**src/rtl/div_dispatch_ctrl.sv**
```systemverilog
// Dispatch controller for a pool of div_cluster units: round-robin job issue,
// per-unit IDLE/BUSY/DONE tracking with tags, and round-robin result return.
`ifndef TAG_SIZE
`define TAG_SIZE 8
`endif

module div_dispatch_ctrl #(
   parameter int DIV_COUNT = 4,
   parameter int TAG_SIZE  = `TAG_SIZE,
   localparam int IDX_W = $clog2(DIV_COUNT),
   localparam int CNT_W = $clog2(DIV_COUNT + 1)
) (
   input  logic                 clk,
   input  logic                 reset,
   input  logic                 job_valid,
   input  logic [TAG_SIZE-1:0]  job_tag,
   output logic                 job_ready,
   input  logic [DIV_COUNT-1:0] div_ready,
   input  logic [DIV_COUNT-1:0] div_valid,
   output logic [DIV_COUNT-1:0] div_start,
   output logic                 res_valid,
   input  logic                 res_ready,
   output logic [IDX_W-1:0]     res_sel,
   output logic [TAG_SIZE-1:0]  res_tag,
   output logic [CNT_W-1:0]     inflight,
   output logic                 err_spurious
);

   localparam logic [1:0] ST_IDLE = 2'd0;
   localparam logic [1:0] ST_BUSY = 2'd1;
   localparam logic [1:0] ST_DONE = 2'd2;

   logic [DIV_COUNT-1:0] is_idle;
   logic [DIV_COUNT-1:0] is_busy;
   logic [DIV_COUNT-1:0] is_done;
   logic [DIV_COUNT-1:0] idle_next;
   logic [DIV_COUNT-1:0] eligible;
   logic [TAG_SIZE-1:0]  unit_tag [DIV_COUNT];

   logic [IDX_W-1:0] dptr_reg;
   logic [IDX_W-1:0] rptr_reg;
   logic [IDX_W-1:0] grant_idx;
   logic [IDX_W-1:0] rr_idx;
   logic [IDX_W-1:0] lock_idx_reg;
   logic             grant_found;
   logic             rr_found;
   logic             lock_reg;
   logic             err_reg;
   logic             issue;
   logic             accept;
   logic [CNT_W-1:0] inflight_reg;
   logic [CNT_W-1:0] inflight_next;

   // First set bit of req at or above ptr, wrapping modulo DIV_COUNT; MSB = found.
   function automatic logic [IDX_W:0] rr_pick(input logic [DIV_COUNT-1:0] req,
                                              input logic [IDX_W-1:0] ptr);
      logic [IDX_W:0]   p;
      logic             found;
      logic [IDX_W-1:0] idx;
      found = 1'b0;
      idx   = '0;
      for (int k = 0; k < DIV_COUNT; k++) begin
         p = {1'b0, ptr} + (IDX_W+1)'(k);
         if (p >= (IDX_W+1)'(DIV_COUNT))
            p = p - (IDX_W+1)'(DIV_COUNT);
         if (!found && req[p[IDX_W-1:0]]) begin
            found = 1'b1;
            idx   = p[IDX_W-1:0];
         end
      end
      return {found, idx};
   endfunction

   assign eligible                 = is_idle & div_ready;
   assign {grant_found, grant_idx} = rr_pick(eligible, dptr_reg);
   assign {rr_found, rr_idx}       = rr_pick(is_done, rptr_reg);

   assign job_ready = !reset && grant_found;
   assign issue     = job_valid && job_ready;
   assign div_start = issue ? (DIV_COUNT'(1) << grant_idx) : '0;

   // Once a result has been offered and stalled, the selection is frozen so a
   // later-finishing unit nearer rptr cannot steal the slot.
   assign res_valid    = !reset && rr_found;
   assign res_sel      = lock_reg ? lock_idx_reg : rr_idx;
   assign res_tag      = unit_tag[res_sel];
   assign accept       = res_valid && res_ready;
   assign inflight     = inflight_reg;
   assign err_spurious = err_reg;

   for (genvar gi = 0; gi < DIV_COUNT; gi++) begin : g_unit
      logic [1:0]          state_reg;
      logic [1:0]          state_next;
      logic [TAG_SIZE-1:0] tag_reg;

      always_comb begin
         state_next = state_reg;
         if (issue && grant_idx == IDX_W'(gi))
            state_next = ST_BUSY;
         else if (state_reg == ST_BUSY && div_valid[gi])
            state_next = ST_DONE;
         else if (accept && res_sel == IDX_W'(gi))
            state_next = ST_IDLE;
      end

      always_ff @(posedge clk) begin
         if (reset) begin
            state_reg <= ST_IDLE;
            tag_reg   <= '0;
         end else begin
            state_reg <= state_next;
            if (issue && grant_idx == IDX_W'(gi))
               tag_reg <= job_tag;
         end
      end

      assign is_idle[gi]   = (state_reg == ST_IDLE);
      assign is_busy[gi]   = (state_reg == ST_BUSY);
      assign is_done[gi]   = (state_reg == ST_DONE);
      assign idle_next[gi] = (state_next == ST_IDLE);
      assign unit_tag[gi]  = tag_reg;
   end

   always_comb begin
      inflight_next = '0;
      for (int i = 0; i < DIV_COUNT; i++)
         inflight_next = inflight_next + CNT_W'(!idle_next[i]);
   end

   always_ff @(posedge clk) begin
      if (reset) begin
         dptr_reg     <= '0;
         rptr_reg     <= '0;
         inflight_reg <= '0;
         err_reg      <= 1'b0;
         lock_reg     <= 1'b0;
         lock_idx_reg <= '0;
      end else begin
         if (issue)
            dptr_reg <= (grant_idx == IDX_W'(DIV_COUNT - 1)) ? '0 : grant_idx + IDX_W'(1);
         if (accept)
            rptr_reg <= (res_sel == IDX_W'(DIV_COUNT - 1)) ? '0 : res_sel + IDX_W'(1);
         inflight_reg <= inflight_next;
         if (|(div_valid & ~is_busy))
            err_reg <= 1'b1;
         lock_reg     <= res_valid && !res_ready;
         lock_idx_reg <= res_sel;
      end
   end

endmodule

```
**config.mk**
```make
export PLATFORM = ihp-sg13g2
export DESIGN_NAME = div_dispatch_ctrl
export DESIGN_NICKNAME = d
export VERILOG_FILES = /design/src/rtl/div_dispatch_ctrl.sv
export SDC_FILE = /design/constraint.sdc
export NUM_CORES = 1
export LEC_CHECK = 0
export BUFFER_PORTS_ARGS = -buffer_cell sg13g2_buf_2
export CAP_MARGIN = 15
export CELL_PAD_IN_SITES_DETAIL_PLACEMENT = 1
export CELL_PAD_IN_SITES_GLOBAL_PLACEMENT = 1
export CORE_UTILIZATION = 50
export DETAILED_ROUTE_END_ITERATION = 7
export PLACE_DENSITY = 0.87
export REMOVE_ABC_BUFFERS = 1
export SYNTH_ARGS = -nofsm -noshare
export SYNTH_HDL_FRONTEND = slang
export SYNTH_SLANG_ARGS = --single-unit
```
**constraint.sdc**
```tcl
create_clock -name clk -period 2.8 [get_ports clk]
set_input_delay 0 -clock clk [delete_from_list [all_inputs] [get_ports clk]]
set_output_delay 0 -clock clk [all_outputs]
set_load 0.01 [all_outputs]
```
==> results.yml, run 1 <==
timing:
  drv_fanout: 0
  totalNegativeSetupSlack_ns: 0
  report.final.slew_viol_count: 0
  worst_pin_slew_ns: 0.395
  slew_headroom: 0.842
  final.min_clock_period_ns: 1.96
  setup_viol: 0
  rsz0062_at_grt: "no"
  layout_setup_ws_ns: 0.840
  fin_crit_sh: 0.700
  finClkSkew_ns: 0.00654
  hold_violations: 0
  fin_hold_ws_ns: 0.0932
  timing.fmax_mhz: 510
logic_synthesis:
  synth_area_leader_cell: "dfrbpq_1"
  syn_area_per_cell_sq_um: 16.0
  netlist_top_cells_count: "68 x nand2_1, 51 x dfrbpq_1, 44 x a21oi_1"
  synthMostInstantiatedCell: "nand2_1"
  syn-cell-area_sq_mm: 0.00519
  ys_seq_area_frac: 0.481
  ys_top_cells_by_area: "dfrbpq_1 48%, nand2_1 9.5%, a21oi_1 7.7%"
  ys_warn_count: 1
  synth_cell_types: 34
  dominantRegCellSynth: "dfrbpq_1"
  ys_ff_latch: 51
  synth_cells: 324
  yosys.area.top_type_share: 0.481
outcome:
  status: "completed"
final_layout:
  drive_gt1_frac: 0.142
  n_antenna_cell: 0
  largest_register_ffs: 32
  fin_area_sq_mm: 0.00625
  syn_to_final_growth_pct: 20.5
  finalNetCount: 461
global_route:
  antenna_found_initial: 0
  grt_pass1_vias: 2774
  grt-ovfl-total: 0
  grt_max_degree: 9
  grt_usage: 0.0887
  grt_pass1_wl_mm: 18.8
floorplanning:
  dieArea_sq_mm: 0.0187
  num_rows: 26
  start_util: 0.521
  boundaryPins: 40
  taps: 0
  die_h_microns: 137
  fp.dieW_microns: 137
  coreArea_sq_mm: 0.00995
critical_path:
  cp-end-kind: "output pin"
  cpPeakStageDelay_ns: 0.37
  cp_data_arrival_time_ns: 1.96
  path_buf_inv: 2
  start_kind: "flip-flop"
  cp.required_ns: 2.80
  worstPathCellList: "nor2b_2 -> a221oi_1 -> nor4_1 -> a21o_1 -> buf_1 -> mux4_1 -> buf_2"
  rrSetupSlack_ns: 0.96
  slowest_stage: "buf_1"
  cp_max_fo: 7
  cp_top_family: "buffers and inverters"
  critical_path_class: "flip-flop to output pin"
cts:
  clk_latency_ns: 0.24
  clk_pin_slew_ns: 0.05
  cts_buffer_depth: 2
  clock-sinks: 51
  cts_root_buf: "buf_4"
  cts_buffers: 9
  cts_tree: "built"
  h-tree-depth: 3
route:
  vias: 2609
  routed_wl_mm: 11.6
  drtIter0Drc: 175
  ant_nets: 0
  via_per_inst: 5.88
  post_drt_wl_per_cell_microns: 26.2
  first_pass_iters: 4
  drc: 0
power_and_ir_drop:
  power.density_mw_per_mm2: 242
  leakage_nw: 213
  ir_drop_v: 0.00294
placement:
  place_ws_ns: 1.01
  placed_area_sq_mm: 0.00588
  dp_hpwl_mm: 8.98
  port_buffers: 39
  gp_congestion: 0.486
job:
  drv_cap: 0
hold_path:
  hold_path.class: "input pin to flip-flop"
-- metrics by stage --
step | total power [mW] | utilization | std cells
2_1_floorplan | 1.15 | - | 358
6_report | 1.51 | 0.628 | 444
3_5_place_dp | 1.22 | 0.591 | 417
5_1_grt | 1.57 | 0.628 | 444
3_3_place_gp | 1.21 | 0.591 | 417
4_1_cts | 1.52 | 0.628 | 444
-- metal layers --
metal / up-vias / wire length (microns) / share of wire / track usage
Metal1: 1351 / - / - / -
Metal2: 1194 / 6460 / 0.56 / 0.246
Metal3: 64 / 4630 / 0.40 / 0.124
Metal4: 0 / 528 / 0.045 / 0
Metal5: - / 0 / 0 / 0
-- report_power, final --
part           switching [mW]  internal (mW)  total (mW)
combinational           0.105         0.0839       0.189
clock                   0.170          0.124       0.294
sequential             0.0126           1.02        1.03
total                   0.288           1.22        1.51
-- what timing repair did --
item,4_1_cts,5_1_grt
hold endpoints to repair,38,0
resized for setup,0,0
hold buffers,13,0
setup buffers,0,0
-- cells by family after synthesis --
family	count (synthesis)	share of synthesized area
buffers and inverters	29	0.0483
and+or+nand+nor	148	0.238
other	1	0.00140
xor gates and xnor gates	5	0.0140
AOI/OAI and AO/OA	82	0.158
muxes	8	0.0587
DFF	51	0.481
-- cells in the final DEF, fill, tap and decap left out --
cell type      netlist  layout
a21o_1               5       5
a21o_2               1       1
a21oi_1             44      44
a21oi_2              2       2
a221oi_1             5       5
a22oi_1              8       8
and2_1               5       5
and4_1               2       2
buf_1                7      20
buf_2                4      39
buf_4                4       9
dfrbpq_1            51      51
dlygate4sd3_1        0      13
inv_1                9      14
inv_2                3       3
inv_4                1       1
mux4_1               8       8
nand2_1             68      68
nand2b_1            11      11
nand3_1             10      10
nand3b_1             3       3
nand4_1              3       3
nor2_1              22      22
nor2_2               4       4
nor2b_1              6       6
nor2b_2              4       4
nor3_1               5       5
nor4_1               2       2
o21ai_1             17      17
or2_1                2       2
or3_1                1       1
tiehi                1      51
xnor2_1              4       4
xor2_1               1       1
-- final cells by class --
class                   count  area [sq um]
flip-flops and latches     51          2500
clock buffers               9           131
clock inverters             5          27.2
repair buffers             72           711
inverters                  13          81.6
multi-input cells         243          2430
fillers                   687          3700
tie cells                  51           370
-- tightest hold or removal path, stage by stage --
cell and delay (ns):
buf_2 0.09, inv_1 0.11, o21ai_1 0.06, nor2_1 0.04
-- worst paths after layout --
path,cells after the start,endpoint,from
max,7,res_tag[7],g_unit[2].state_reg[1]$_SDFF_PP0_
min,4,rptr_reg[0]$_SDFFE_PP0P_,reset
min reg2reg,2,g_unit[1].tag_reg[0]$_SDFFE_PP0P_,g_unit[1].tag_reg[0]$_SDFFE_PP0P_
max reg2reg,9,inflight[1]$_SDFF_PP0_,g_unit[0].state_reg[0]$_SDFF_PP0_
Note: power is estimated with default switching activity, not from simulation.
==> run 2, diff against run 1 <==
--- a/config.mk
+++ b/config.mk
@@ -9,9 +9,9 @@
 export CAP_MARGIN = 15
 export CELL_PAD_IN_SITES_DETAIL_PLACEMENT = 1
 export CELL_PAD_IN_SITES_GLOBAL_PLACEMENT = 1
-export CORE_UTILIZATION = 50
+export CORE_UTILIZATION = 46
 export DETAILED_ROUTE_END_ITERATION = 7
-export PLACE_DENSITY = 0.87
+export PLACE_DENSITY = 0.8
 export REMOVE_ABC_BUFFERS = 1
 export SYNTH_ARGS = -nofsm -noshare
 export SYNTH_HDL_FRONTEND = slang
==> constraint.sdc (replaced) <==
create_clock -name clk -period 2 [get_ports clk]
set_input_delay 0 -clock clk [delete_from_list [all_inputs] [get_ports clk]]
set_output_delay 0 -clock clk [all_outputs]
set_load 0.01 [all_outputs]
==> results.yml, run 2 (synthesized netlist as in run 1, its figures left out) <==
critical_path:
  rrSetupSlack_ns: 0.26
  setup.worst_path.start: "g_unit[2].state_reg[1]$_SDFF_PP0_"
  slowest_stage: "a21o_1"
  cp_max_fo: 7
  cpPeakStageDelay_ns: 0.29
  cp-end-kind: "output pin"
  critical_path_class: "flip-flop to output pin"
  reg2regPathDepth: 9
  crit_top_cell: "buf_2"
  crit-reg2reg-capture: "g_unit[3].tag_reg[2]$_SDFFE_PP0P_"
  timing.rr.start: "g_unit[1].state_reg[1]$_SDFF_PP0_"
  worstPathCellList: "nor2b_2 -> a221oi_1 -> nor4_1 -> a21o_1 -> buf_2 -> mux4_1 -> buf_2"
  cp.required_ns: 2.00
  cp_data_arrival_time_ns: 1.82
  start_kind: "flip-flop"
timing:
  report.final.slew_viol_count: 0
  slew_headroom: 0.888
  layout_setup_ws_ns: 0.180
  final.min_clock_period_ns: 1.82
  setup_viol: 0
  worst_pin_slew_ns: 0.280
  drv_fanout: 0
  timing.fmax_mhz: 549
  fin_crit_sh: 0.910
  hold_violations: 0
  rsz0062_at_grt: "no"
  totalNegativeSetupSlack_ns: 0
  finClkSkew_ns: 0.00443
final_layout:
  multi_input_area_sq_mm: 0.00243
  register_area_sq_mm: 0.00250
  syn_to_final_growth_pct: 21.3
  drive_gt1_frac: 0.143
  largest_register_ffs: 32
  fillerInstances: 743
  finalNetCount: 465
  mostFrequentLayoutCells: "68 x nand2_1, 51 x dfrbpq_1, 51 x tiehi, 44 x a21oi_1, 40 x buf_2"
  n_antenna_cell: 0
  layout_commonest_cell: "nand2_1"
placement:
  port_buffers: 39
  place_ws_ns: 0.234
  gp_congestion: 0.473
  dp_hpwl_mm: 8.85
floorplanning:
  start_util: 0.481
  taps: 0
  coreArea_sq_mm: 0.0108
  num_rows: 27
  boundaryPins: 40
  dieArea_sq_mm: 0.0199
  die_h_microns: 141
  fp.dieW_microns: 141
route:
  wl_metal2_mm: 6.53
  via_per_inst: 5.69
  ant_nets: 0
  wl_metal4_microns: 168
  vias: 2547
  dr_wl_metal3_mm: 4.73
  routed_wl_mm: 11.4
  first_pass_iters: 4
  post_drt_wl_per_cell_microns: 25.5
  drtIter0Drc: 173
  drc: 0
hold_path:
  min_from: "job_valid"
  hold_path.class: "input pin to flip-flop"
  holdPathEnd: "dptr_reg[0]$_SDFFE_PP0P_"
  hold_path_depth: 5
global_route:
  grt_max_degree: 9
  grt_usage: 0.0823
  grt_pass1_vias: 2795
  grt-ovfl-total: 0
  antenna_found_initial: 0
  grt_pass1_wl_mm: 18.4
job:
  drv_cap: 0
power_and_ir_drop:
  fin_total_pwr_mw: 2.11
  clkPwrFrac: 0.194
  p_sw_mw: 0.399
  p_comb_frac: 0.126
  leakage_nw: 263
  ir_drop_v: 0.00394
  p_int_mw: 1.71
  sw_frac_of_total: 0.189
  p_seq_frac: 0.680
  power.density_mw_per_mm2: 336
cts:
  h-tree-depth: 3
  clock-sinks: 51
  cts_tree: "built"
  cts_root_buf: "buf_4"
  cts_buffer_depth: 2
  clk_pin_slew_ns: 0.05
  clk_latency_ns: 0.24
  cts_buffers: 9
outcome:
  status: "completed"
[run 2: cell count changes in the layout (fill, tap and decap cells not counted), sizes merged]
cell and delta:
dlygate4sd3 +1, buf +3
[run 2: power by group through the flow]
stage          clock (mW)  sequential [mW]  combinational (mW)
2_1_floorplan           0             1.45               0.151
3_3_place_gp            0             1.46               0.244
3_5_place_dp            0             1.46               0.248
4_1_cts             0.419             1.44               0.266
5_1_grt             0.463             1.44               0.295
6_report            0.409             1.44               0.267
[run 2: metrics by stage]
step / hold WS (ns) / cell area [sq um] / instances / utilization
finish: 0.0984 / 6290 / 448 / 0.584
global route: 0.0962 / 6290 / 448 / 0.584
CTS: 0.0884 / 6290 / 448 / 0.584
detailed placement: 0.148 / 5900 / 420 / 0.548
global placement: 0.143 / 5900 / 420 / 0.548
floorplan: 0.0353 / 5380 / 358 / -
[run 2: worst max-delay path by stage]
stage	endpoint	slack, ns	depth (start not counted)
floorplan	inflight[0]$_SDFF_PP0_	0.06	9
global placement	g_unit[3].state_reg[0]$_SDFF_PP0_	0.25	9
detailed placement	g_unit[3].state_reg[0]$_SDFF_PP0_	0.23	9
CTS	res_tag[1]	0.05	7
global route	res_tag[1]	0.02	7
finish	res_tag[1]	0.18	7
[run 2: layer usage]
layer | GRT usage | vias to the layer above | share of wire
Metal1 | - | 1366 | -
Metal2 | 0.222 | 1151 | 0.57
Metal3 | 0.120 | 30 | 0.41
Metal4 | 0 | 0 | 0.015
Metal5 | 0 | - | 0
[run 2: critical path, delay by kind of cell (launching register included)]
family                 cells  cell delay (ns)
and+or+nand+nor            2             0.32
AOI/OAI and AO/OA          2             0.37
buffers and inverters      2             0.34
DFF                        1             0.26
muxes                      1             0.27
[run 2: layout make-up]
cell class	instances	area share
clock inverter	5	0.00433
tie	51	0.0588
sequential	51	0.397
timing repair buffer	76	0.119
inverter	13	0.0130
clock buffer	9	0.0208
multi-input combinational	243	0.387
[run 2: repair_timing]
item | in CTS | in global routing
resized for setup | 0 | 1
hold endpoints to repair | 38 | 0
hold buffers | 14 | 0
setup endpoints to repair | 0 | 4
setup buffers | 0 | 0
==> run 3, diff against run 2 <==
--- a/config.mk
+++ b/config.mk
@@ -11,7 +11,7 @@
 export CELL_PAD_IN_SITES_GLOBAL_PLACEMENT = 1
 export CORE_UTILIZATION = 46
 export DETAILED_ROUTE_END_ITERATION = 7
-export PLACE_DENSITY = 0.8
+export PLACE_DENSITY = 0.79
 export REMOVE_ABC_BUFFERS = 1
 export SYNTH_ARGS = -nofsm -noshare
 export SYNTH_HDL_FRONTEND = slang
==> results.yml, run 3 (synthesized netlist as in run 1, its figures left out) <==
critical_path:
  start_kind: "flip-flop"
  cp_data_arrival_time_ns: 1.95
  timing.rr.start: "g_unit[0].state_reg[1]$_SDFF_PP0_"
  reg2regPathDepth: 9
  cp_max_fo: 8
  crit-reg2reg-capture: "inflight[0]$_SDFF_PP0_"
  cp.required_ns: 2.12
  rrSetupSlack_ns: 0.17
  cp-end-kind: "flip-flop"
  critical_path_class: "flip-flop to flip-flop"
global_route:
  grt_pass1_vias: 2708
  grt_pass1_wl_mm: 18.0
  grt_max_degree: 9
  antenna_found_initial: 0
  grt-ovfl-total: 0
  grt_usage: 0.0813
power_and_ir_drop:
  fin_total_pwr_mw: 2.10
  leakage_nw: 265
  power.density_mw_per_mm2: 336
  ir_drop_v: 0.00561
floorplanning:
  num_rows: 27
  dieArea_sq_mm: 0.0199
  boundaryPins: 40
  fp.dieW_microns: 141
  start_util: 0.481
  die_h_microns: 141
  coreArea_sq_mm: 0.0108
  taps: 0
final_layout:
  n_antenna_cell: 0
  fillerInstances: 762
  multi_input_area_sq_mm: 0.00243
  largest_register_ffs: 32
  register_area_sq_mm: 0.00250
  mostFrequentLayoutCells: "68 x nand2_1, 51 x dfrbpq_1, 51 x tiehi, 44 x a21oi_1, 41 x buf_2"
  finalNetCount: 461
  fin_cells: 444
  syn_to_final_growth_pct: 20.6
  drive_gt1_frac: 0.146
  layout_commonest_cell: "nand2_1"
cts:
  cts_setup_buffers: 0
  cts_buffer_depth: 2
  clock-sinks: 51
  cts_buffers: 9
  h-tree-depth: 3
  clk_pin_slew_ns: 0.05
  cts_tree: "built"
  clk_latency_ns: 0.24
  cts_root_buf: "buf_4"
job:
  drv_cap: 0
route:
  drc: 0
  first_pass_iters: 4
  drtIter0Drc: 230
  wl_metal4_microns: 279
  routed_wl_mm: 11.3
  ant_nets: 0
  wl_metal2_mm: 6.37
  vias: 2529
  dr_wl_metal3_mm: 4.70
  via_per_inst: 5.70
  post_drt_wl_per_cell_microns: 25.6
placement:
  place_ws_ns: 0.237
  port_buffers: 39
  dp_cells: 417
  dp_hpwl_mm: 8.95
  gp_congestion: 0.477
timing:
  fin_crit_sh: 0.915
  timing.fmax_mhz: 546
  fin_hold_ws_ns: 0.0889
  worst_pin_slew_ns: 0.256
  setup_viol: 0
  slew_headroom: 0.898
  totalNegativeSetupSlack_ns: 0
  report.final.slew_viol_count: 0
  rsz0062_at_grt: "no"
  layout_setup_ws_ns: 0.169
  final.min_clock_period_ns: 1.83
  hold_violations: 0
  finClkSkew_ns: 0.00815
  drv_fanout: 0
hold_path:
  hold_path_depth: 5
  hold_path.class: "input pin to flip-flop"
  holdPathEnd: "dptr_reg[1]$_SDFFE_PP0P_"
  min_from: "job_valid"
outcome:
  status: "completed"
run 3: cell types whose count changed in the layout (fill, tap and decap cells not counted), sizes merged:
cell / previous run / this run
buf: 71 / 68
dlygate4sd3: 14 / 13
run 3: worst max path at each step:
stage | start | end | slack, ns
floorplan | g_unit[0].state_reg[1]$_SDFF_PP0_ | inflight[0]$_SDFF_PP0_ | 0.06
global placement | g_unit[1].state_reg[0]$_SDFF_PP0_ | inflight[0]$_SDFF_PP0_ | 0.25
detailed placement | g_unit[3].state_reg[0]$_SDFF_PP0_ | inflight[0]$_SDFF_PP0_ | 0.24
CTS | g_unit[0].state_reg[1]$_SDFF_PP0_ | res_tag[4] | 0.08
global route | g_unit[0].state_reg[1]$_SDFF_PP0_ | div_start[1] | 0.008
finish | g_unit[0].state_reg[1]$_SDFF_PP0_ | inflight[0]$_SDFF_PP0_ | 0.17
run 3: where the power goes:
group | internal [mW] | switching [mW]
Clock | 0.174 | 0.228
Combinational | 0.118 | 0.145
Sequential | 1.42 | 0.0171
Total | 1.71 | 0.390
run 3: through the flow:
step	util	instance area, sq um
after floorplan	-	5380
after global placement	0.546	5880
after detailed placement	0.546	5880
after CTS	0.580	6250
after global routing	0.580	6260
final	0.580	6260
run 3: per-layer routing:
| layer | vias to the layer above | global-route usage | part of all wire |
|---|---|---|---|
| Metal1 | 1349 | - | - |
| Metal2 | 1138 | 0.214 | 0.56 |
| Metal3 | 42 | 0.122 | 0.41 |
| Metal4 | 0 | 0 | 0.025 |
| Metal5 | - | 0 | 0 |
run 3: final cells by class:
| type | count | area share |
|---|---|---|
| Timing Repair Buffer | 72 | 0.114 |
| Multi-Input combinational cell | 243 | 0.389 |
| Inverter | 13 | 0.0131 |
| Sequential cell | 51 | 0.399 |
| Clock buffer | 9 | 0.0209 |
| Clock inverter | 5 | 0.00435 |
| Tie cell | 51 | 0.0592 |
run 3: critical path, stage by stage, from the launching register on:
cell      delay, ns
dfrbpq_1       0.25
nor2_2         0.16
a22oi_1        0.13
a21oi_2        0.17
nand4_1        0.28
nor2_1         0.26
a21o_1         0.17
xor2_1         0.13
xnor2_1        0.11
nor2_1         0.04
run 3: what timing repair did:
action	CTS	global route
hold buffers	13	0
endpoints found under the setup margin	4	5
endpoints found under the hold margin	38	0
resized for setup	1	1
